The PDK used here is ASAP7 with modified .lib files: the timing, capacitance and power values were changed, while the .lef, .gds and wire RC files are unchanged. All results below are for the modified .lib, and differ from what the original PDK gives.

**src/rtl/cnn1d_pkg.sv**
```systemverilog
// Shared CNN 1-D package: common types and helper functions for the conv
// pipeline blocks. Holds the two-state serializer FSM encoding.
package cnn1d_pkg;

  // Ceiling log2. Never returns less than 1, so every index signal has at
  // least one bit.
  function automatic int clog2(input int value);
    int result;
    int v;
    result = 0;
    v      = value - 1;
    while (v > 0) begin
      result++;
      v = v >> 1;
    end
    return (result < 1) ? 1 : result;
  endfunction

  // Serializer states. LOAD waits for a full channel vector. SHIFT emits the
  // captured vector one channel per beat.
  typedef enum logic {
    LOAD  = 1'b0,
    SHIFT = 1'b1
  } ser_state_t;

endpackage : cnn1d_pkg

```
**src/rtl/conv1d_layer_serializer_if.sv**
```systemverilog
// Bus interface for conv1d_layer_serializer.
// Input side: the parallel conv layer output (per-channel valid, one word per
// channel, one shared ready).
// Output side: the serial word stream with channel index and last flag.
// The slave modport is the serializer's view. The master modport is the view
// of the environment that drives the conv side and sinks the stream.
interface conv1d_layer_serializer_if
  import cnn1d_pkg::*;
#(
  parameter int DATA_WIDTH   = 32,
  parameter int NUM_CHANNELS = 32
);
  localparam int COUNTER_WIDTH = clog2(NUM_CHANNELS);

  // Parallel side
  logic                     ser_ready_in;
  logic [NUM_CHANNELS-1:0]  ser_valid_in;
  logic [DATA_WIDTH-1:0]    ser_data_in [0:NUM_CHANNELS-1];

  // Serial side
  logic                     ser_ready_out;
  logic                     ser_valid_out;
  logic [DATA_WIDTH-1:0]    ser_data_out;
  logic [COUNTER_WIDTH-1:0] ser_channel_out;
  logic                     ser_last_out;

  // Status
  logic                     ser_error;

  modport slave (
    output ser_ready_in,
    input  ser_valid_in,
    input  ser_data_in,
    input  ser_ready_out,
    output ser_valid_out,
    output ser_data_out,
    output ser_channel_out,
    output ser_last_out,
    output ser_error
  );

  modport master (
    input  ser_ready_in,
    output ser_valid_in,
    output ser_data_in,
    output ser_ready_out,
    input  ser_valid_out,
    input  ser_data_out,
    input  ser_channel_out,
    input  ser_last_out,
    input  ser_error
  );

endinterface : conv1d_layer_serializer_if

```
**src/rtl/conv1d_layer_serializer.sv**
```systemverilog
// conv1d_layer_serializer: captures one full conv channel vector per
// handshake and replays it one channel per beat, channel 0 first.
// Optional macro CONV1D_SER_VALID_CHECK_EN adds a sticky flag, ser_error. The
// flag sets in any cycle where the per-channel valid vector is neither all-zeros
// nor all-ones. Without the macro, ser_error is constant 0.
module conv1d_layer_serializer
  import cnn1d_pkg::*;
#(
  parameter int DATA_WIDTH   = 32,
  parameter int NUM_CHANNELS = 32
) (
  input  logic clk,
  input  logic rst,
  conv1d_layer_serializer_if.slave bus
);

  localparam int COUNTER_WIDTH = clog2(NUM_CHANNELS);
  localparam logic [COUNTER_WIDTH-1:0] LAST_IDX = COUNTER_WIDTH'(NUM_CHANNELS - 1);

  ser_state_t               state_q, state_d;
  logic [COUNTER_WIDTH-1:0] idx_q, idx_d;
  logic [DATA_WIDTH-1:0]    buf_q [0:NUM_CHANNELS-1];
  logic [DATA_WIDTH-1:0]    buf_d [0:NUM_CHANNELS-1];

  logic valid_out;
  logic last_out;
  logic ready_in;
  logic accept;

  // Next-state, capture and output logic. A vector can be accepted on the final
  // beat of the previous one, so there is no bubble between vectors.
  always_comb begin
    // NOTE: every signal gets a default before any branch. An incomplete
    // assignment path in always_comb would infer a latch.
    state_d   = state_q;
    idx_d     = idx_q;
    buf_d     = buf_q;

    valid_out = !rst && (state_q == SHIFT);
    last_out  = valid_out && (idx_q == LAST_IDX);
    ready_in  = !rst && ((state_q == LOAD) || (last_out && bus.ser_ready_out));
    accept    = ready_in && (&bus.ser_valid_in);

    if (accept) begin
      buf_d = bus.ser_data_in;
    end

    unique case (state_q)
      LOAD: begin
        if (accept) begin
          idx_d   = '0;
          state_d = SHIFT;
        end
      end
      SHIFT: begin
        if (bus.ser_ready_out) begin
          if (idx_q == LAST_IDX) begin
            idx_d   = '0;
            state_d = accept ? SHIFT : LOAD;
          end else begin
            idx_d   = idx_q + COUNTER_WIDTH'(1);
          end
        end
      end
      default: state_d = LOAD;
    endcase

    bus.ser_ready_in    = ready_in;
    bus.ser_valid_out   = valid_out;
    bus.ser_last_out    = last_out;
    bus.ser_data_out    = valid_out ? buf_q[idx_q] : '0;
    bus.ser_channel_out = valid_out ? idx_q : '0;
  end

  // Control state register with synchronous reset.
  always_ff @(posedge clk) begin
    // NOTE: sequential state uses non-blocking assignments, so every flop samples
    // values from before the edge, whatever the order of the statements.
    if (rst) begin
      state_q <= LOAD;
      idx_q   <= '0;
    end else begin
      state_q <= state_d;
      idx_q   <= idx_d;
    end
  end

  // Capture buffer. It is only read while SHIFT holds a freshly loaded vector.
  always_ff @(posedge clk) begin
    // NOTE: the data buffer is deliberately not reset. Its contents are never
    // observed before a load overwrites them, and a reset would cost a mux on
    // every bit.
    buf_q <= buf_d;
  end

`ifdef CONV1D_SER_VALID_CHECK_EN
  logic error_q, error_d;

  // Sticky flag for a partially valid channel vector, checked in both states.
  always_comb begin
    error_d = error_q | ((|bus.ser_valid_in) & ~(&bus.ser_valid_in));
  end

  // Error flag register, cleared only by reset.
  always_ff @(posedge clk) begin
    if (rst) error_q <= 1'b0;
    else     error_q <= error_d;
  end

  assign bus.ser_error = error_q;
`else
  assign bus.ser_error = 1'b0;
`endif

endmodule : conv1d_layer_serializer

```
**src/flat_wrapper.sv**
```systemverilog
// flat-port wrapper written by rule: the top's interface ports become plain ports
module conv1d_layer_serializer_flat import cnn1d_pkg::*;
#(
  parameter int DATA_WIDTH   = 32,
  parameter int NUM_CHANNELS = 32
)
  (clk, rst, bus_ser_ready_in, bus_ser_valid_in, bus_ser_data_in, bus_ser_ready_out, bus_ser_valid_out, bus_ser_data_out, bus_ser_channel_out, bus_ser_last_out, bus_ser_error);
  conv1d_layer_serializer_if #(.DATA_WIDTH(DATA_WIDTH), .NUM_CHANNELS(NUM_CHANNELS)) bus_i ();
  input  logic clk;
  input  logic rst;
  output wire logic [$bits(bus_i.ser_ready_in)-1:0] bus_ser_ready_in;
  input wire logic [$bits(bus_i.ser_valid_in)-1:0] bus_ser_valid_in;
  input wire logic [$bits(bus_i.ser_data_in)-1:0] bus_ser_data_in;
  input wire logic [$bits(bus_i.ser_ready_out)-1:0] bus_ser_ready_out;
  output wire logic [$bits(bus_i.ser_valid_out)-1:0] bus_ser_valid_out;
  output wire logic [$bits(bus_i.ser_data_out)-1:0] bus_ser_data_out;
  output wire logic [$bits(bus_i.ser_channel_out)-1:0] bus_ser_channel_out;
  output wire logic [$bits(bus_i.ser_last_out)-1:0] bus_ser_last_out;
  output wire logic [$bits(bus_i.ser_error)-1:0] bus_ser_error;
  assign bus_ser_ready_in = bus_i.ser_ready_in;
  assign bus_i.ser_valid_in = bus_ser_valid_in;
  assign bus_i.ser_data_in = {>>{bus_ser_data_in}};
  assign bus_i.ser_ready_out = bus_ser_ready_out;
  assign bus_ser_valid_out = bus_i.ser_valid_out;
  assign bus_ser_data_out = bus_i.ser_data_out;
  assign bus_ser_channel_out = bus_i.ser_channel_out;
  assign bus_ser_last_out = bus_i.ser_last_out;
  assign bus_ser_error = bus_i.ser_error;
  conv1d_layer_serializer #(.DATA_WIDTH(DATA_WIDTH), .NUM_CHANNELS(NUM_CHANNELS)) u_core (.clk(clk), .rst(rst), .bus(bus_i));
endmodule
```
**config.mk**
```make
export PLATFORM = asap7
export DESIGN_NAME = conv1d_layer_serializer_flat
export DESIGN_NICKNAME = d
export VERILOG_FILES = /design/src/rtl/cnn1d_pkg.sv /design/src/rtl/conv1d_layer_serializer_if.sv /design/src/rtl/conv1d_layer_serializer.sv /design/src/flat_wrapper.sv
export SDC_FILE = /design/constraint.sdc
export NUM_CORES = 1
export LEC_CHECK = 0
export ABC_AREA = 1
export BUFFER_PORTS_ARGS = -buffer_cell BUFx2_ASAP7_75t_R
export CAP_MARGIN = 20
export CORE_UTILIZATION = 56
export CORNER = WC
export CTS_CLUSTER_SIZE = 25
export DETAILED_ROUTE_END_ITERATION = 8
export PLACE_DENSITY = 0.81
export SYNTH_ARGS = -nofsm -noshare
export SYNTH_HDL_FRONTEND = slang
export SYNTH_SLANG_ARGS = --single-unit
export WC_NLDM_LIB_FILES = /design/modified/asap7sc7p5t_AO_RVT_SS_nldm_211120.lib /design/modified/asap7sc7p5t_INVBUF_RVT_SS_nldm_220122.lib /design/modified/asap7sc7p5t_OA_RVT_SS_nldm_211120.lib /design/modified/asap7sc7p5t_SIMPLE_RVT_SS_nldm_211120.lib /design/modified/asap7sc7p5t_SEQ_RVT_SS_nldm_220123.lib
```
**constraint.sdc**
```tcl
# times in ps, capacitances in fF
create_clock -name clk -period 580 [get_ports clk]
set_input_delay 29 -clock clk [delete_from_list [all_inputs] [get_ports clk]]
set_output_delay 29 -clock clk [all_outputs]
set_load 5 [all_outputs]
```
**asap7_excerpts/config.mk**
```make
# From asap7/config.mk (excerpt)
# The design's config.mk overrides what is set with ?=.
export DONT_USE_CELLS          = *x1p*_ASAP7* *xp*_ASAP7*
export DONT_USE_CELLS          += SDF* ICG*
export PLACE_DENSITY ?= 0.60
export MIN_ROUTING_LAYER       ?= M2
export MIN_CLK_ROUTING_LAYER   ?= M4
export MAX_ROUTING_LAYER       ?= M7
```
**asap7_excerpts/tech.lef**
```lef
# From asap7/lef/asap7_tech_1x_201209.lef (excerpt)
LAYER M1
  TYPE ROUTING ;
  DIRECTION VERTICAL ;
  PITCH 0.036 ;
  WIDTH 0.018 ;
END M1
LAYER M2
  TYPE ROUTING ;
  DIRECTION HORIZONTAL ;
  WIDTH 0.018 ;
  PITCH 0.045 0.036 ;
END M2
LAYER M3
  TYPE ROUTING ;
  DIRECTION VERTICAL ;
  PITCH 0.036 ;
  WIDTH 0.018 ;
END M3
LAYER M4
  TYPE ROUTING ;
  DIRECTION HORIZONTAL ;
  PITCH 0.048 ;
  WIDTH 0.024 ;
END M4
LAYER M5
  TYPE ROUTING ;
  DIRECTION VERTICAL ;
  PITCH 0.048 ;
  WIDTH 0.024 ;
END M5
LAYER M6
  TYPE ROUTING ;
  DIRECTION HORIZONTAL ;
  PITCH 0.064 ;
  WIDTH 0.032 ;
END M6
LAYER M7
  TYPE ROUTING ;
  DIRECTION VERTICAL ;
  PITCH 0.064 ;
  WIDTH 0.032 ;
  TYPE ROUTING ;
  DIRECTION VERTICAL ;
END M7
# From asap7/lef/asap7sc7p5t_28_R_1x_220121a.lef (excerpt)
SITE asap7sc7p5t
  CLASS CORE ;
  SIZE 0.054 BY 0.270 ;
END asap7sc7p5t
```
**asap7_excerpts/setRC.tcl**
```tcl
# From asap7/setRC.tcl (excerpt)
# Resistance in kohm and capacitance in fF, per um of wire. Final timing uses extracted values instead.
set_layer_rc -layer M2 -resistance 4.62311E-02 -capacitance 1.84542E-01
set_layer_rc -layer M3 -resistance 3.63251E-02 -capacitance 1.53955E-01
set_layer_rc -layer M4 -resistance 2.03083E-02 -capacitance 1.89434E-01
set_layer_rc -layer M5 -resistance 1.93005E-02 -capacitance 1.71593E-01
set_layer_rc -layer M6 -resistance 1.18619E-02 -capacitance 1.76146E-01
set_layer_rc -layer M7 -resistance 1.25311E-02 -capacitance 1.47030E-01
set_wire_rc -signal -resistance 3.23151E-02 -capacitance 1.73323E-01
set_wire_rc -clock -resistance 5.13971E-02 -capacitance 1.44549E-01
```
**asap7_excerpts/modified/cells.lib**
```liberty
/* modified .lib: these are not the original PDK's values */
/* Excerpt of the modified library that the flow read. It holds, for a selection of cell families,
   the type with the most total area after synthesis of the first run. Some cells of the worst setup
   path after synthesis of the first run are included. Delay tables are given for some arcs of that
   path, cut to the rows and columns near its slews and loads. Where several tables fit an arc's
   edges, the slowest sets its delay; tables that set no delay on this path are left out. Further
   tables are examples, with their first few index points only. Units and nominal conditions, the
   same in each file, are given once. Other cells, attributes and tables are omitted. */
/* /design/modified/asap7sc7p5t_AO_RVT_SS_nldm_211120.lib (modified) */
library (asap7sc7p5t_AO_RVT_SS_nldm_211120) {
  delay_model : table_lookup;
  capacitive_load_unit (1,ff);
  leakage_power_unit : "1pW";
  time_unit : "1ps";
  voltage_unit : "1V";
  nom_voltage : 0.63;
  lu_table_template (delay_template_7x7_x1) {
    variable_1 : input_net_transition;
    variable_2 : total_output_net_capacitance;
  }
  power_lut_template (power_template_7x7_x1) {
    variable_1 : input_transition_time;
    variable_2 : total_output_net_capacitance;
  }
  cell (AO21x1_ASAP7_75t_R) {
    area : 0.08748;
    leakage_power () {
      value : 1914.68;
    }
    pin (Y) {
      direction : output;
      function : "(A1 * A2) + (B)";
      internal_power () {
        related_pin : "B";
        when : "(!A1 * !A2)";
        rise_power (power_template_7x7_x1) {
          index_1 ("5, 10, 20");
          index_2 ("0.72, 1.44");
          values ( \
            "0.111466, 0.115123", \
            "0.108237, 0.112035", \
            "0.102301, 0.105661" \
          );
        }
      }
    }
    pin (A1) {
      direction : input;
      capacitance : 0.432185;
      rise_capacitance : 0.432185;
      fall_capacitance : 0.42593;
    }
    pin (A2) {
      direction : input;
      capacitance : 0.443732;
      rise_capacitance : 0.443532;
      fall_capacitance : 0.443732;
    }
    pin (B) {
      direction : input;
      capacitance : 0.444478;
      rise_capacitance : 0.441286;
      fall_capacitance : 0.444478;
    }
  }
  cell (AO21x2_ASAP7_75t_R) {
    area : 0.10206;
    pin (Y) {
      direction : output;
      function : "(A1 * A2) + (B)";
      timing () {
        related_pin : "B";
        timing_sense : positive_unate;
        timing_type : combinational;
        when : "(!A1 * A2)";
        cell_rise (delay_template_7x7_x1) {
          index_1 ("20, 40, 80");
          index_2 ("1.44, 2.88");
          values ( \
            "26.2929, 31.2002", \
            "32.6026, 37.5286", \
            "41.5034, 46.6099" \
          );
        }
      }
    }
    pin (A1) {
      direction : input;
      capacitance : 0.432561;
      rise_capacitance : 0.432561;
      fall_capacitance : 0.42674;
    }
    pin (A2) {
      direction : input;
      capacitance : 0.444936;
      rise_capacitance : 0.444936;
      fall_capacitance : 0.444849;
    }
    pin (B) {
      direction : input;
      capacitance : 0.445442;
      rise_capacitance : 0.442289;
      fall_capacitance : 0.445442;
    }
  }
  cell (AOI21x1_ASAP7_75t_R) {
    area : 0.11664;
    pin (Y) {
      direction : output;
      function : "(!A1 * !B) + (!A2 * !B)";
      timing () {
        related_pin : "A2";
        timing_sense : negative_unate;
        timing_type : combinational;
        cell_fall (delay_template_7x7_x1) {
          index_1 ("40, 80");
          index_2 ("2.88, 5.76, 11.52");
          values ( \
            "28.1703, 40.2383, 63.9413", \
            "36.0738, 49.9537, 74.2991" \
          );
        }
      }
    }
    pin (A1) {
      direction : input;
      capacitance : 0.864738;
      rise_capacitance : 0.85748;
      fall_capacitance : 0.864738;
    }
    pin (A2) {
      direction : input;
      capacitance : 0.743696;
      rise_capacitance : 0.743696;
      fall_capacitance : 0.741807;
    }
    pin (B) {
      direction : input;
      capacitance : 0.895734;
      rise_capacitance : 0.895734;
      fall_capacitance : 0.893962;
    }
  }
}
/* /design/modified/asap7sc7p5t_INVBUF_RVT_SS_nldm_220122.lib (modified) */
library (asap7sc7p5t_INVBUF_RVT_SS_nldm_211120) {
  lu_table_template (delay_template_7x7_x1) {
    variable_1 : input_net_transition;
    variable_2 : total_output_net_capacitance;
  }
  cell (BUFx2_ASAP7_75t_R) {
    area : 0.0729;
    leakage_power () {
      value : 2338.52;
    }
    pin (Y) {
      direction : output;
      function : "A";
    }
    pin (A) {
      direction : input;
      capacitance : 0.39507;
      rise_capacitance : 0.39507;
      fall_capacitance : 0.394973;
    }
  }
  cell (BUFx4f_ASAP7_75t_R) {
    area : 0.11664;
    pin (Y) {
      direction : output;
      function : "A";
      timing () {
        related_pin : "A";
        timing_sense : positive_unate;
        timing_type : combinational;
        cell_fall (delay_template_7x7_x1) {
          index_1 ("10, 20");
          index_2 ("5.76, 11.52");
          values ( \
            "27.5276, 34.1695", \
            "30.6091, 37.2506" \
          );
        }
      }
    }
    pin (A) {
      direction : input;
      capacitance : 0.739917;
      rise_capacitance : 0.739917;
      fall_capacitance : 0.739297;
    }
  }
  cell (INVx1_ASAP7_75t_R) {
    area : 0.04374;
    leakage_power () {
      value : 1025.38;
    }
    pin (Y) {
      direction : output;
      function : "!A";
    }
    pin (A) {
      direction : input;
      capacitance : 0.486163;
      rise_capacitance : 0.486163;
      fall_capacitance : 0.485614;
    }
  }
  cell (INVx2_ASAP7_75t_R) {
    area : 0.05832;
    pin (Y) {
      direction : output;
      function : "!A";
      timing () {
        related_pin : "A";
        timing_sense : negative_unate;
        timing_type : combinational;
        cell_fall (delay_template_7x7_x1) {
          index_1 ("20, 40, 80, 160");
          index_2 ("2.88, 5.76");
          values ( \
            "13.6047, 19.2871", \
            "18.4944, 25.5232", \
            "25.297, 35.0783", \
            "34.2533, 48.0048" \
          );
        }
      }
    }
    pin (A) {
      direction : input;
      capacitance : 0.931862;
      rise_capacitance : 0.931862;
      fall_capacitance : 0.930426;
    }
  }
}
/* /design/modified/asap7sc7p5t_OA_RVT_SS_nldm_211120.lib (modified) */
library (asap7sc7p5t_OA_RVT_SS_nldm_211120) {
  lu_table_template (delay_template_7x7_x1) {
    variable_1 : input_net_transition;
    variable_2 : total_output_net_capacitance;
  }
  cell (OAI22x1_ASAP7_75t_R) {
    area : 0.1458;
    leakage_power () {
      value : 4914.63;
    }
    pin (Y) {
      direction : output;
      function : "(!A1 * !A2) + (!B1 * !B2)";
      timing () {
        related_pin : "A1";
        timing_sense : negative_unate;
        timing_type : combinational;
        cell_rise (delay_template_7x7_x1) {
          index_1 ("5, 10");
          index_2 ("0.72, 1.44");
          values ( \
            "24.1245, 31.5901", \
            "25.9938, 33.5406" \
          );
        }
      }
    }
    pin (A1) {
      direction : input;
      capacitance : 1.06528;
      rise_capacitance : 1.05678;
      fall_capacitance : 1.06528;
    }
    pin (A2) {
      direction : input;
      capacitance : 1.21477;
      rise_capacitance : 1.21477;
      fall_capacitance : 1.2126;
    }
    pin (B1) {
      direction : input;
      capacitance : 0.972188;
      rise_capacitance : 0.972188;
      fall_capacitance : 0.969479;
    }
    pin (B2) {
      direction : input;
      capacitance : 1.12155;
      rise_capacitance : 1.12155;
      fall_capacitance : 1.10962;
    }
  }
}
/* /design/modified/asap7sc7p5t_SIMPLE_RVT_SS_nldm_211120.lib (modified) */
library (asap7sc7p5t_SIMPLE_RVT_SS_nldm_211120) {
  lu_table_template (delay_template_7x7_x1) {
    variable_1 : input_net_transition;
    variable_2 : total_output_net_capacitance;
  }
  power_lut_template (power_template_7x7_x1) {
    variable_1 : input_transition_time;
    variable_2 : total_output_net_capacitance;
  }
  cell (AND2x2_ASAP7_75t_R) {
    area : 0.08748;
    leakage_power () {
      value : 3071.51;
    }
    pin (Y) {
      direction : output;
      function : "(A * B)";
      timing () {
        related_pin : "A";
        timing_sense : positive_unate;
        timing_type : combinational;
        cell_rise (delay_template_7x7_x1) {
          index_1 ("5, 10, 20");
          index_2 ("1.44, 2.88, 5.76");
          values ( \
            "44.1973, 53.0593, 68.6681", \
            "46.4245, 55.2822, 70.9018", \
            "50.5161, 59.3461, 74.961" \
          );
        }
      }
    }
    pin (A) {
      direction : input;
      capacitance : 0.380372;
      rise_capacitance : 0.380372;
      fall_capacitance : 0.371581;
    }
    pin (B) {
      direction : input;
      capacitance : 0.41683;
      rise_capacitance : 0.416405;
      fall_capacitance : 0.41683;
    }
  }
  cell (NAND2x1_ASAP7_75t_R) {
    area : 0.08748;
    leakage_power () {
      value : 1652.24;
    }
    pin (Y) {
      direction : output;
      function : "(!A) + (!B)";
    }
    pin (A) {
      direction : input;
      capacitance : 0.702923;
      rise_capacitance : 0.702923;
      fall_capacitance : 0.678239;
    }
    pin (B) {
      direction : input;
      capacitance : 0.702577;
      rise_capacitance : 0.702508;
      fall_capacitance : 0.702577;
    }
  }
  cell (NAND3x1_ASAP7_75t_R) {
    area : 0.16038;
    pin (Y) {
      direction : output;
      function : "(!A) + (!B) + (!C)";
      timing () {
        related_pin : "C";
        timing_sense : negative_unate;
        timing_type : combinational;
        cell_rise (delay_template_7x7_x1) {
          index_1 ("20, 40, 80");
          index_2 ("0.72, 1.44, 2.88");
          values ( \
            "31.3683, 37.4562, 48.9891", \
            "40.3885, 46.4752, 58.1317", \
            "55.2282, 63.0243, 76.5596" \
          );
        }
      }
    }
    pin (A) {
      direction : input;
      capacitance : 0.916028;
      rise_capacitance : 0.915192;
      fall_capacitance : 0.916028;
    }
    pin (B) {
      direction : input;
      capacitance : 0.890044;
      rise_capacitance : 0.890044;
      fall_capacitance : 0.856718;
    }
    pin (C) {
      direction : input;
      capacitance : 0.850653;
      rise_capacitance : 0.850653;
      fall_capacitance : 0.810798;
    }
  }
  cell (NOR2x1_ASAP7_75t_R) {
    area : 0.08748;
    leakage_power () {
      value : 2678.01;
    }
    pin (Y) {
      direction : output;
      function : "(!A * !B)";
      timing () {
        related_pin : "B";
        timing_sense : negative_unate;
        timing_type : combinational;
        cell_rise (delay_template_7x7_x1) {
          index_1 ("20, 40, 80");
          index_2 ("0.72, 1.44, 2.88");
          values ( \
            "24.9358, 32.0831, 46.2379", \
            "30.9447, 40.5615, 55.8101", \
            "38.3786, 51.0268, 71.6676" \
          );
        }
      }
      internal_power () {
        related_pin : "B";
        rise_power (power_template_7x7_x1) {
          index_1 ("5, 10, 20");
          index_2 ("0.72, 1.44");
          values ( \
            "0.281129, 0.28522", \
            "0.273591, 0.278499", \
            "0.267511, 0.271503" \
          );
        }
      }
    }
    pin (A) {
      direction : input;
      capacitance : 0.836782;
      rise_capacitance : 0.812652;
      fall_capacitance : 0.836782;
    }
    pin (B) {
      direction : input;
      capacitance : 0.850532;
      rise_capacitance : 0.850532;
      fall_capacitance : 0.848999;
    }
  }
  cell (TIELOx1_ASAP7_75t_R) {
    area : 0.04374;
    leakage_power () {
      value : 1.85907;
    }
    pin (L) {
      direction : output;
      function : "0";
    }
  }
}
/* /design/modified/asap7sc7p5t_SEQ_RVT_SS_nldm_220123.lib (modified) */
library (asap7sc7p5t_SEQ_RVT_SS_nldm_220123) {
  lu_table_template (delay_template_7x7) {
    variable_1 : input_net_transition;
    variable_2 : total_output_net_capacitance;
  }
  power_lut_template (passive_power_template_7x1) {
    variable_1 : input_transition_time;
  }
  cell (DFFHQNx1_ASAP7_75t_R) {
    area : 0.2916;
    leakage_power () {
      value : 6548.34;
    }
    pin (QN) {
      direction : output;
      function : "IQN";
      timing () {
        related_pin : "CLK";
        timing_sense : non_unate;
        timing_type : rising_edge;
        cell_rise (delay_template_7x7) {
          index_1 ("5, 10");
          index_2 ("2.88, 5.76");
          values ( \
            "120.213, 148.713", \
            "122.654, 151.149" \
          );
        }
      }
    }
    pin (CLK) {
      direction : input;
      capacitance : 0.433239;
      rise_capacitance : 0.43317;
      fall_capacitance : 0.433239;
      internal_power () {
        when : "(!D * !QN)";
        fall_power (passive_power_template_7x1) {
          index_1 ("5, 10, 20");
          values ( \
            "0.713057, 0.709734, 0.703261" \
          );
        }
      }
    }
    pin (D) {
      direction : input;
      capacitance : 0.508984;
      rise_capacitance : 0.508984;
      fall_capacitance : 0.503097;
    }
    ff (IQN,IQNN) {
      clocked_on : "CLK";
      next_state : "!D";
    }
  }
}
```
The following results are with the modified .lib, not the original.
== Yosys cells after proc, flatten, opt, wreduce, memory -nomap -nowiden ==
Cells that the tools add are included.
Storage, ports and cells
  bits of input ports: 1059
  register bits: 1030
Cells by class
  equality and inequality tests: 3
  add/sub/neg operators: 1
  reduce and logical (&&, ||, !) cells: 9
  $lt $le $gt $ge: 1
  bitwise operators: 2
  muxes and demuxes: 13
Operators by type and width (count)
  $bmux W32 S5: 1
  $mux W32: 3
  $reduce_and A32 Y1: 1
  $mux W5: 4
  $pmux W5 S2: 1
  $ge A6 B6 Y1 const B: 1
  $not A5 Y6: 1
  $add A5 B1 Y5 const B: 1
  $eq A5 B5 Y1 const B: 1
  $logic_and A1 B1 Y1: 5
  $mux W1: 3
  $ne A2 B1 Y1 const B: 1
  $ne A2 B2 Y1 const B: 1
  $pmux W1 S2: 1
  $reduce_and A2 Y1: 1
  $logic_not A1 Y1: 1
  $logic_or A1 B1 Y1: 1
  $not A1 Y1: 1

== Longest topological paths before layout ==
Gate-level depths: netlist of the first run.
  depth after elaboration: 11
  mapped depth: 13
  mapped depth without buffers: 11

== Least setup slack after synthesis of the first run ==
OpenSTA, ideal clock, no wires.
  kind: reg-to-reg
  start: register u_core.idx_q[3]
  end: register u_core.buf_q[151] (netlist name)
  required time: 542.3 ps
  setup slack: 73.2 ps
  cell stages (with the launch flop): 11
  arrival: 469.0 ps
  library setup time: 37.7 ps
  clock period less this slack: 506.8 ps
  cells stage by stage: DFFHQNx1 > NOR2x2 > NAND3x1 > AOI21x1 > NAND3x1 > INVx2 > BUFx6f > BUFx12f > BUFx4f > NOR2x1 > AO21x2
On the way
  cells in the longest elaborated chain, start to end: 6
Ends and longest elaborated chain
  start: declaration: RTL line conv1d_layer_serializer.sv:21  | logic [COUNTER_WIDTH-1:0] idx_q, idx_d;
  start signal: assignment: RTL line conv1d_layer_serializer.sv:84  | idx_q <= idx_d;
  $eq A5 B5 Y1: RTL line conv1d_layer_serializer.sv:40  | last_out = valid_out && (idx_q == LAST_IDX);
  $logic_and A1 B1 Y1: RTL line conv1d_layer_serializer.sv:40
  $logic_and A1 B1 Y1: RTL line conv1d_layer_serializer.sv:41  | ready_in = !rst && ((state_q == LOAD) || (last_out && bus.ser_ready_out));
  $logic_or A1 B1 Y1: RTL line conv1d_layer_serializer.sv:41
  $logic_and A1 B1 Y1: RTL line conv1d_layer_serializer.sv:41
  via bus_ser_ready_in: RTL line flat_wrapper.sv:11  | output wire logic [$bits(bus_i.ser_ready_in)-1:0] bus_ser_ready_in;
  $logic_and A1 B1 Y1: RTL line conv1d_layer_serializer.sv:42  | accept = ready_in && (&bus.ser_valid_in);
  end signal: assignment: RTL line conv1d_layer_serializer.sv:93  | buf_q <= buf_d;
  end: declaration: RTL line conv1d_layer_serializer.sv:22  | logic [DATA_WIDTH-1:0] buf_q [0:NUM_CHANNELS-1];
The timed path passes the listed nets, and every way through them passes these cells.
A chain may end at the register's enable or synchronous reset.

== Worst setup path in the final report of the first run ==
  start: register u_core.idx_q[0]
  end: output bus_ser_data_out[14]
On the way
  cells in the longest elaborated chain, start to end: 5
Ends and longest elaborated chain
  $not A5 Y6 (not written as such): RTL line conv1d_layer_serializer.sv:71  | bus.ser_data_out = valid_out ? buf_q[idx_q] : '0;
  $bmux W32 S5: RTL line conv1d_layer_serializer.sv:71
  $mux W32 (not written as such) (2 in series): RTL line conv1d_layer_serializer.sv:71
  $mux W32: RTL line conv1d_layer_serializer.sv:71
  end: declaration: RTL line flat_wrapper.sv:16  | output wire logic [$bits(bus_i.ser_data_out)-1:0] bus_ser_data_out;
No other way between the ends. The select of a mux whose other input is x is not followed.

== Use of the excerpt's cells after synthesis of the first run ==
Instances and area
  DFFHQNx1: count 1030, total area 300.348 sq um
  NOR2x1: count 1032, total area 90.279 sq um
  AO21x1: count 739, total area 64.648 sq um
  AO21x2: count 473, total area 48.274 sq um
  AOI21x1: count 354, total area 41.291 sq um
  NAND2x1: count 408, total area 35.692 sq um
  INVx1: count 621, total area 27.163 sq um
  BUFx2: count 273, total area 19.902 sq um
  OAI22x1: count 128, total area 18.662 sq um
  NAND3x1: count 30, total area 4.811 sq um
  BUFx4f: count 6, total area 0.700 sq um
  AND2x2: count 3, total area 0.262 sq um
  INVx2: count 2, total area 0.117 sq um
  TIELOx1: count 1, total area 0.044 sq um
  types not in the excerpt (9): count 394, total area 56.745 sq um
  total: count 5494, total area 708.938 sq um

== Worst setup path after synthesis of the first run, arc by arc ==
OpenSTA, ideal clock, no wires.
Start of the path
  kind: reg-to-reg
  clock arrival at the launching flip-flop: 0.0 ps
Arc by arc
  DFFHQNx1: arc CLK->QN, transitions rise->rise, input transition 0.0 ps, fanout 3, load capacitance 3.06 fF, cell delay 119.5 ps
  NOR2x2: arc B->Y, transitions rise->fall, input transition 82.7 ps, fanout 2, load capacitance 1.30 fF, cell delay 41.8 ps
  NAND3x1: arc C->Y, transitions fall->rise, input transition 41.1 ps, fanout 2, load capacitance 1.16 fF, cell delay 44.5 ps
  AOI21x1: arc A2->Y, transitions rise->fall, input transition 49.0 ps, fanout 3, load capacitance 6.62 fF, cell delay 46.0 ps
  NAND3x1: arc C->Y, transitions fall->rise, input transition 67.7 ps, fanout 1, load capacitance 0.93 fF, cell delay 52.8 ps
  INVx2: arc A->Y, transitions rise->fall, input transition 54.2 ps, fanout 7, load capacitance 3.59 fF, cell delay 22.9 ps
  BUFx6f: arc A->Y, transitions fall->fall, input transition 24.3 ps, fanout 10, load capacitance 10.77 fF, cell delay 32.8 ps
  BUFx12f: arc A->Y, transitions fall->fall, input transition 21.5 ps, fanout 10, load capacitance 8.59 fF, cell delay 26.6 ps
  BUFx4f: arc A->Y, transitions fall->fall, input transition 13.1 ps, fanout 10, load capacitance 8.49 fF, cell delay 31.6 ps
  NOR2x1: arc B->Y, transitions fall->rise, input transition 24.0 ps, fanout 1, load capacitance 0.44 fF, cell delay 23.2 ps
  AO21x2: arc B->Y, transitions rise->rise, input transition 33.2 ps, fanout 1, load capacitance 0.51 fF, cell delay 27.3 ps
End of the path
  arrival: 469.0 ps
  required time: 542.3 ps
  setup slack: 73.2 ps

The following results are with the modified .lib, not the original.
==> impl_metrics.toml, run 1 <==
[min_path]
hold_class = "in -> reg"
min_path_cells = 4
min_to = "u_core.buf_q[698]"
holdCritStartpoint = "bus_ser_data_in[698]"

[routing]
drc = 0
routed_wl_um = 36700
ant_nets = 0
drt_pass1_iterations = 5
vias = 82500
wl_per_cell_um = 3.62
drt_iter0_markers = 2429
via_per_inst = 8.15

[sta]
max_slew_margin_pct = 43.0
hold_ws_ps = -27.5
max_freq_mhz = 1460
rsz0062_at_grt = "true"
worst_slew_pin_slew_ps = 182
min_period_ps = 687
slew_viol_final = 0
fin_ws_ps = -107
finClkSkew_ps = 10.1
hold_violations = 509
fin_crit_sh_pct = 118
finalSetupViolations = 1027

[final_layout]
final_nets = 10800
fin_area_sq_mm = 0.00110
drive_gt1_share_pct = 55.8
area_growth_pct = 54.8
stdcell_count = 10100
num_antenna_cells = 0

[clock_tree]
clk_latency_ps = 119
cts_made_buffers = 69
cts_sinks = 1030
clk_path_buf_depth = 3
root_buffer = "BUFx8"
h-tree-depth = 3
cts_tree = "built"
clkTransAtPathRegs_ps = 25

[worst_setup_path]
worst_ep_arrival_time_ps = 658
critPathCaptureType = "output port"
r2r-end = "u_core.buf_q[613]"
timing.rr.start = "u_core.idx_q[0]"
critPathSlowestCell = "DFFHQNx3"
crit_top_cell = "BUFx6f"
cp_slowest_stage_delay_ps = 142
rr_worst_depth = 15
critPathMaxFanout = 8
path_cells = "BUFx6f, NOR2x2, BUFx6f, BUFx12f, BUFx3, AOI221x1, AO21x1, AOI21x1, INVx2, AOI21x1, AO21x1, BUFx6f"
worstSetupPathType = "reg -> out"
crit_path_start_kind = "flop"
rrSetupSlack_ps = -67
cp_data_required_time_ps = 551

[placement]
dp.cells = 6725
gp_congestion = 0.640
dp_hpwl_um = 17600
place_area_sq_um = 789
io_buffers = 1098

[outcome]
status = "finished with violations"
violations = "hold timing, setup timing"

[job]
cap_viol_max_count = 0

[yosys]
syn_area_sq_um = 709
synthCells = 5494
synthDistinctLibCells = 23
syn_nets = 6553
synth_warnings = 1
synth_area_per_cell_sq_um = 0.129
netlist_top_cells_area = "DFFHQNx1 (42%), NOR2x1 (13%), AO21x1 (9.1%)"
synth-seq-area-share_pct = 42.4
async_reset_ff_share_pct = 0
synth-main-ff-cell = "DFFHQNx1"
netlist.area_leader.share_pct = 42.4
ys_seq_elements = 1030
synth_top_cell_by_area = "DFFHQNx1"
yosysMostFrequentCell = "NOR2x1"
synth_commonest_cells = "NOR2x1 (1032), DFFHQNx1 (1030), AO21x1 (739)"

[floorplan]
core_area_sq_mm = 0.00126
io_pins = 1100
initial_core_util_pct = 56.4
die_w_um = 37.6
rows = 131
die_height_um = 37.6
dieArea_sq_mm = 0.00141

[power]
leakage_nw = 25300
power_density_mw_per_mm2 = 4520
ir_drop_mv = 3.34

[grt]
grt_max_degree = 60
track_usage_pct = 21.2
gr-total-overflow = 0
grt_pass1_vias = 58500
grt_pass1_wl_um = 36000
[where the power goes]
| part | internal, mW | switching (mW) | total, mW | leakage (nW) |
|---|---|---|---|---|
| clock network | 1.15 | 0.648 | 1.80 | 837 |
| registers | 2.62 | 0.0000000329 | 2.63 | 7160 |
| logic | 0.383 | 0.128 | 0.528 | 17300 |
| total | 4.15 | 0.775 | 4.95 | 25300 |
[repair_timing]
item | in CTS | in global routing
hold buffers | 1385 | 1688
resized for setup | 331 | 302
pin swaps | 39 | 50
setup buffers | 40 | 79
cloned | 27 | 60
setup endpoints to repair | 640 | 1032
hold endpoints to repair | 1030 | 1027
[kinds of logic (layout without fill, tap and decap cells)]
logic type | Yosys count | count (layout) | share of synthesized area [%]
flops | 1030 | 1030 | 42.4
buf+inv | 1036 | 5334 | 9.03
compound gates | 1951 | 1951 | 30.1
simple gates | 1476 | 1476 | 18.5
other cells | 1 | 1 | 0.00617
[layer usage]
metal / routed length, um / GRT usage [%] / up-vias
M7: 296 / 0.339 / -
M6: 149 / 0.154 / 74
M5: 3810 / 7.07 / 218
M4: 7070 / 10.0 / 3220
M3: 17100 / 43.3 / 12400
M2: 8250 / 43.3 / 40200
M1: - / - / 26400
[worst max path at each step]
stage	startpoint	to	cells after the start
2_1_floorplan	u_core.idx_q[3]	u_core.buf_q[151]	10
6_report	u_core.idx_q[0]	bus_ser_data_out[14]	12
3_5_place_dp	u_core.idx_q[1]	bus_ser_data_out[10]	12
5_1_grt	u_core.idx_q[0]	bus_ser_data_out[14]	12
4_1_cts	u_core.idx_q[0]	bus_ser_data_out[24]	12
3_3_place_gp	u_core.idx_q[1]	bus_ser_data_out[10]	12
[worst max-delay path, delay by kind of cell (launching register included)]
family | cells | cell delay [ps]
AO/OA/AOI/OAI | 5 | 178
buffers and inverters | 6 | 179
flip-flops | 1 | 142
AND/OR/NAND/NOR | 1 | 30
[flip-flops by register name, summed over array words and instances, names as in the netlist]
register	count
u_core.buf_q	1024
u_core.idx_q	5
u_core.state_q	1
[per-stage QoR]
step                      utilization [%]  worst slack, ps  power [mW]  setup TNS [ps]  hold slack (ps)
after CTS                            75.2            -88.5        4.68           -2553            -67.6
after floorplan                         -             73.2        2.72               0             35.3
final                                87.3             -107        4.95          -32154            -27.5
after global placement               62.8            -30.9        2.86            -322             56.7
after global routing                 87.3             -120        4.96          -41880            -30.4
after detailed placement             62.8            -31.9        2.86           -5093             57.1
[cell type report]
type,instances,area (sq um)
multi-input combinational,3427,352
tie,1,0.0437
inverter,623,28.3
clock buffer,99,28.6
timing repair inverter,4,0.525
tap,328,9.56
clock inverter,23,2.99
sequential,1030,300
fill,2358,160
timing repair buffer,4585,375
[layout by cell type, fill, tap and decap left out, drive strengths merged]
cell,n
AOI21,354
NAND3,30
OAI21,1
AOI221,125
OA21,104
TIELO,1
INV,648
OAI22,128
DFFHQN,1030
CKINVDC,2
AO221,27
AO21,1212
NOR2,1035
AND2,3
NAND2,408
BUF,4684
(Power assumes the default switching activity.)
==> run 2: changes to the inputs <==
CTS_CLUSTER_DIAMETER = 40   (was not set)
REMOVE_ABC_BUFFERS = 1   (was not set)
The following results are with the modified .lib, not the original.
==> run 2 against run 1 <==
- the flow still finishes with violations (hold timing, setup timing)
- die area is the same
- fmax shrank 0.20%
- register-to-register slack gained 16 ps
- cell count shrank 1.8%
- clock skew grew 2.1 ps
- global-route usage shrank 2.1 points
- non-clock buffer count shrank 117
- first-iteration DRC count shrank 9.3%
- critical path depth is the same
- flip-flop and latch count is the same
- final area shrank 3.7%
- clock-buffer cell count shrank 43
- critical path type unchanged
==> impl_metrics.toml, run 2 (same netlist as run 1, synthesis figures left out) <==
[grt]
gr-total-overflow = 0
track_usage_pct = 19.1
grt_max_degree = 54
grt_pass1_vias = 58600
grt_pass1_wl_um = 33300

[placement]
io_buffers = 1098
post-place-ws_ps = -6.47
dp_hpwl_um = 15400
gp_congestion = 0.618

[worst_setup_path]
critPathMaxFanout = 10
setup.worst_path.start = "u_core.idx_q[0]"
worst_ep_arrival_time_ps = 659
worstSetupPathType = "reg -> out"
rr_worst_depth = 15
cp_data_required_time_ps = 551
critPathCaptureType = "output port"
crit_path_start_kind = "flop"
timing.rr.start = "u_core.idx_q[0]"

[clock_tree]
h-tree-depth = 2
clk_path_buf_depth = 3
clk_latency_ps = 120
cts_sinks = 1030
cts_made_buffers = 47
cts_tree = "built"
clkTransAtPathRegs_ps = 28
root_buffer = "BUFx8"

[power]
clock_power_share_pct = 26.8
combPwrFrac_pct = 12.1
p_switching_mw = 0.677
p_sw_share_pct = 15.8
intPower_mw = 3.58
p_seq_share_pct = 61.1
power_density_mw_per_mm2 = 4060
ir_drop_mv = 3.11
leakage_nw = 23600

[final_layout]
largest_register = "u_core.buf_q"
post-route-util_pct = 84.1
drive_gt1_share_pct = 53.9
largest_reg_flops = 1024
num_antenna_cells = 0
mostFrequentLayoutCells = "BUFx2 (4104), DFFHQNx1 (1027), NOR2x1 (993)"
final_nets = 10700
area_growth_pct = 49.0
layout_commonest_cell = "BUFx2"
reg.largest.list = "u_core.buf_q: 1024 flops, u_core.idx_q: 5 flops, u_core.state_q: 1 flops"

[floorplan]
rows = 131
die_height_um = 37.6
io_pins = 1100
initial_core_util_pct = 56.4
die_w_um = 37.6
dieArea_sq_mm = 0.00141
core_area_sq_mm = 0.00126

[sta]
worst_slew_pin_slew_ps = 183
finClkSkew_ps = 12.2
rsz0062_at_grt = "true"
max_freq_mhz = 1450
fin_crit_sh_pct = 119
tns_ps = -18010
hold_violations = 531
finalSetupViolations = 881
max_slew_margin_pct = 42.7
hold_ws_ps = -27.4
slew_viol_final = 0
min_period_ps = 688
fin_ws_ps = -108

[routing]
ant_nets = 0
routed_wl_um = 33100
vias = 79900
drc = 0
drt_iter0_markers = 2202
wl_per_cell_um = 3.33
drt_pass1_iterations = 6
via_per_inst = 8.04

[min_path]
holdCritStartpoint = "bus_ser_data_in[155]"
min_path_cells = 4
hold_class = "in -> reg"

[job]
cap_viol_max_count = 0

[outcome]
violations = "hold timing, setup timing"
status = "finished with violations"
## run 2: worst paths after layout
path	end	slack (ps)
worst max-delay path	bus_ser_data_out[21]	-108
worst min-delay path	u_core.buf_q[155]	-27
worst max register to register	u_core.buf_q[567]	-50
worst min register to register	u_core.idx_q[3]	128
## run 2: stage by stage
step / hold slack, ps / cell area, sq um / power [mW] / cells
5_1_grt: -32.5 / 1060 / 4.29 / 9939
2_1_floorplan: 14.8 / 672 / 2.72 / 5081
4_1_cts: -68.8 / 921 / 4.04 / 8223
6_report: -27.4 / 1060 / 4.28 / 9939
3_5_place_dp: 56.8 / 791 / 2.86 / 6748
3_3_place_gp: 55.8 / 791 / 2.86 / 6748
## run 2: metal layers
metal | share of wire, % | wire length (um) | track usage (%)
M2 | 23 | 7530 | 39.6
M3 | 48 | 15800 | 39.9
M4 | 18 | 6040 | 6.60
M5 | 11 | 3570 | 7.35
M6 | 0.26 | 85 | 0.0485
M7 | 0.30 | 100 | 0.0829
## run 2: power groups by stage
stage	registers (mW)	clock network, mW	logic [mW]
4_1_cts	2.62	1.10	0.308
2_1_floorplan	2.70	0	0.0109
3_3_place_gp	2.70	0	0.156
5_1_grt	2.62	1.16	0.521
3_5_place_dp	2.70	0	0.155
6_report	2.62	1.15	0.518
## run 2: worst max-delay path, stage by stage (launching register included)
cell and delay, ps:
DFFHQNx3 143, BUFx6f 38, INVx5 19, BUFx12f 30, BUFx12f 27, BUFx4f 33
OA21x2 59, NAND2x1 27, AOI221x1 36, INVx1 20, NAND2x1 28, AO21x1 39
BUFx6f 29
## run 2: repair_timing
action,in CTS,in global routing
resized for setup,206,156
setup endpoints to repair,188,1060
pin swaps,41,39
endpoints found under the hold margin,1030,1024
hold buffers,1372,1657
setup buffers,33,34
cloned,11,26
## run 2: layout make-up
cell class	instances	area [sq um]
timing repair buffer	4468	354
timing repair inverter	2	0.233
tap	328	9.56
clock buffer	56	15.0
sequential	1030	300
inverter	623	27.7
tie	1	0.0437
clock inverter	4	1.60
multi-input combinational	3427	348
fill	2645	200
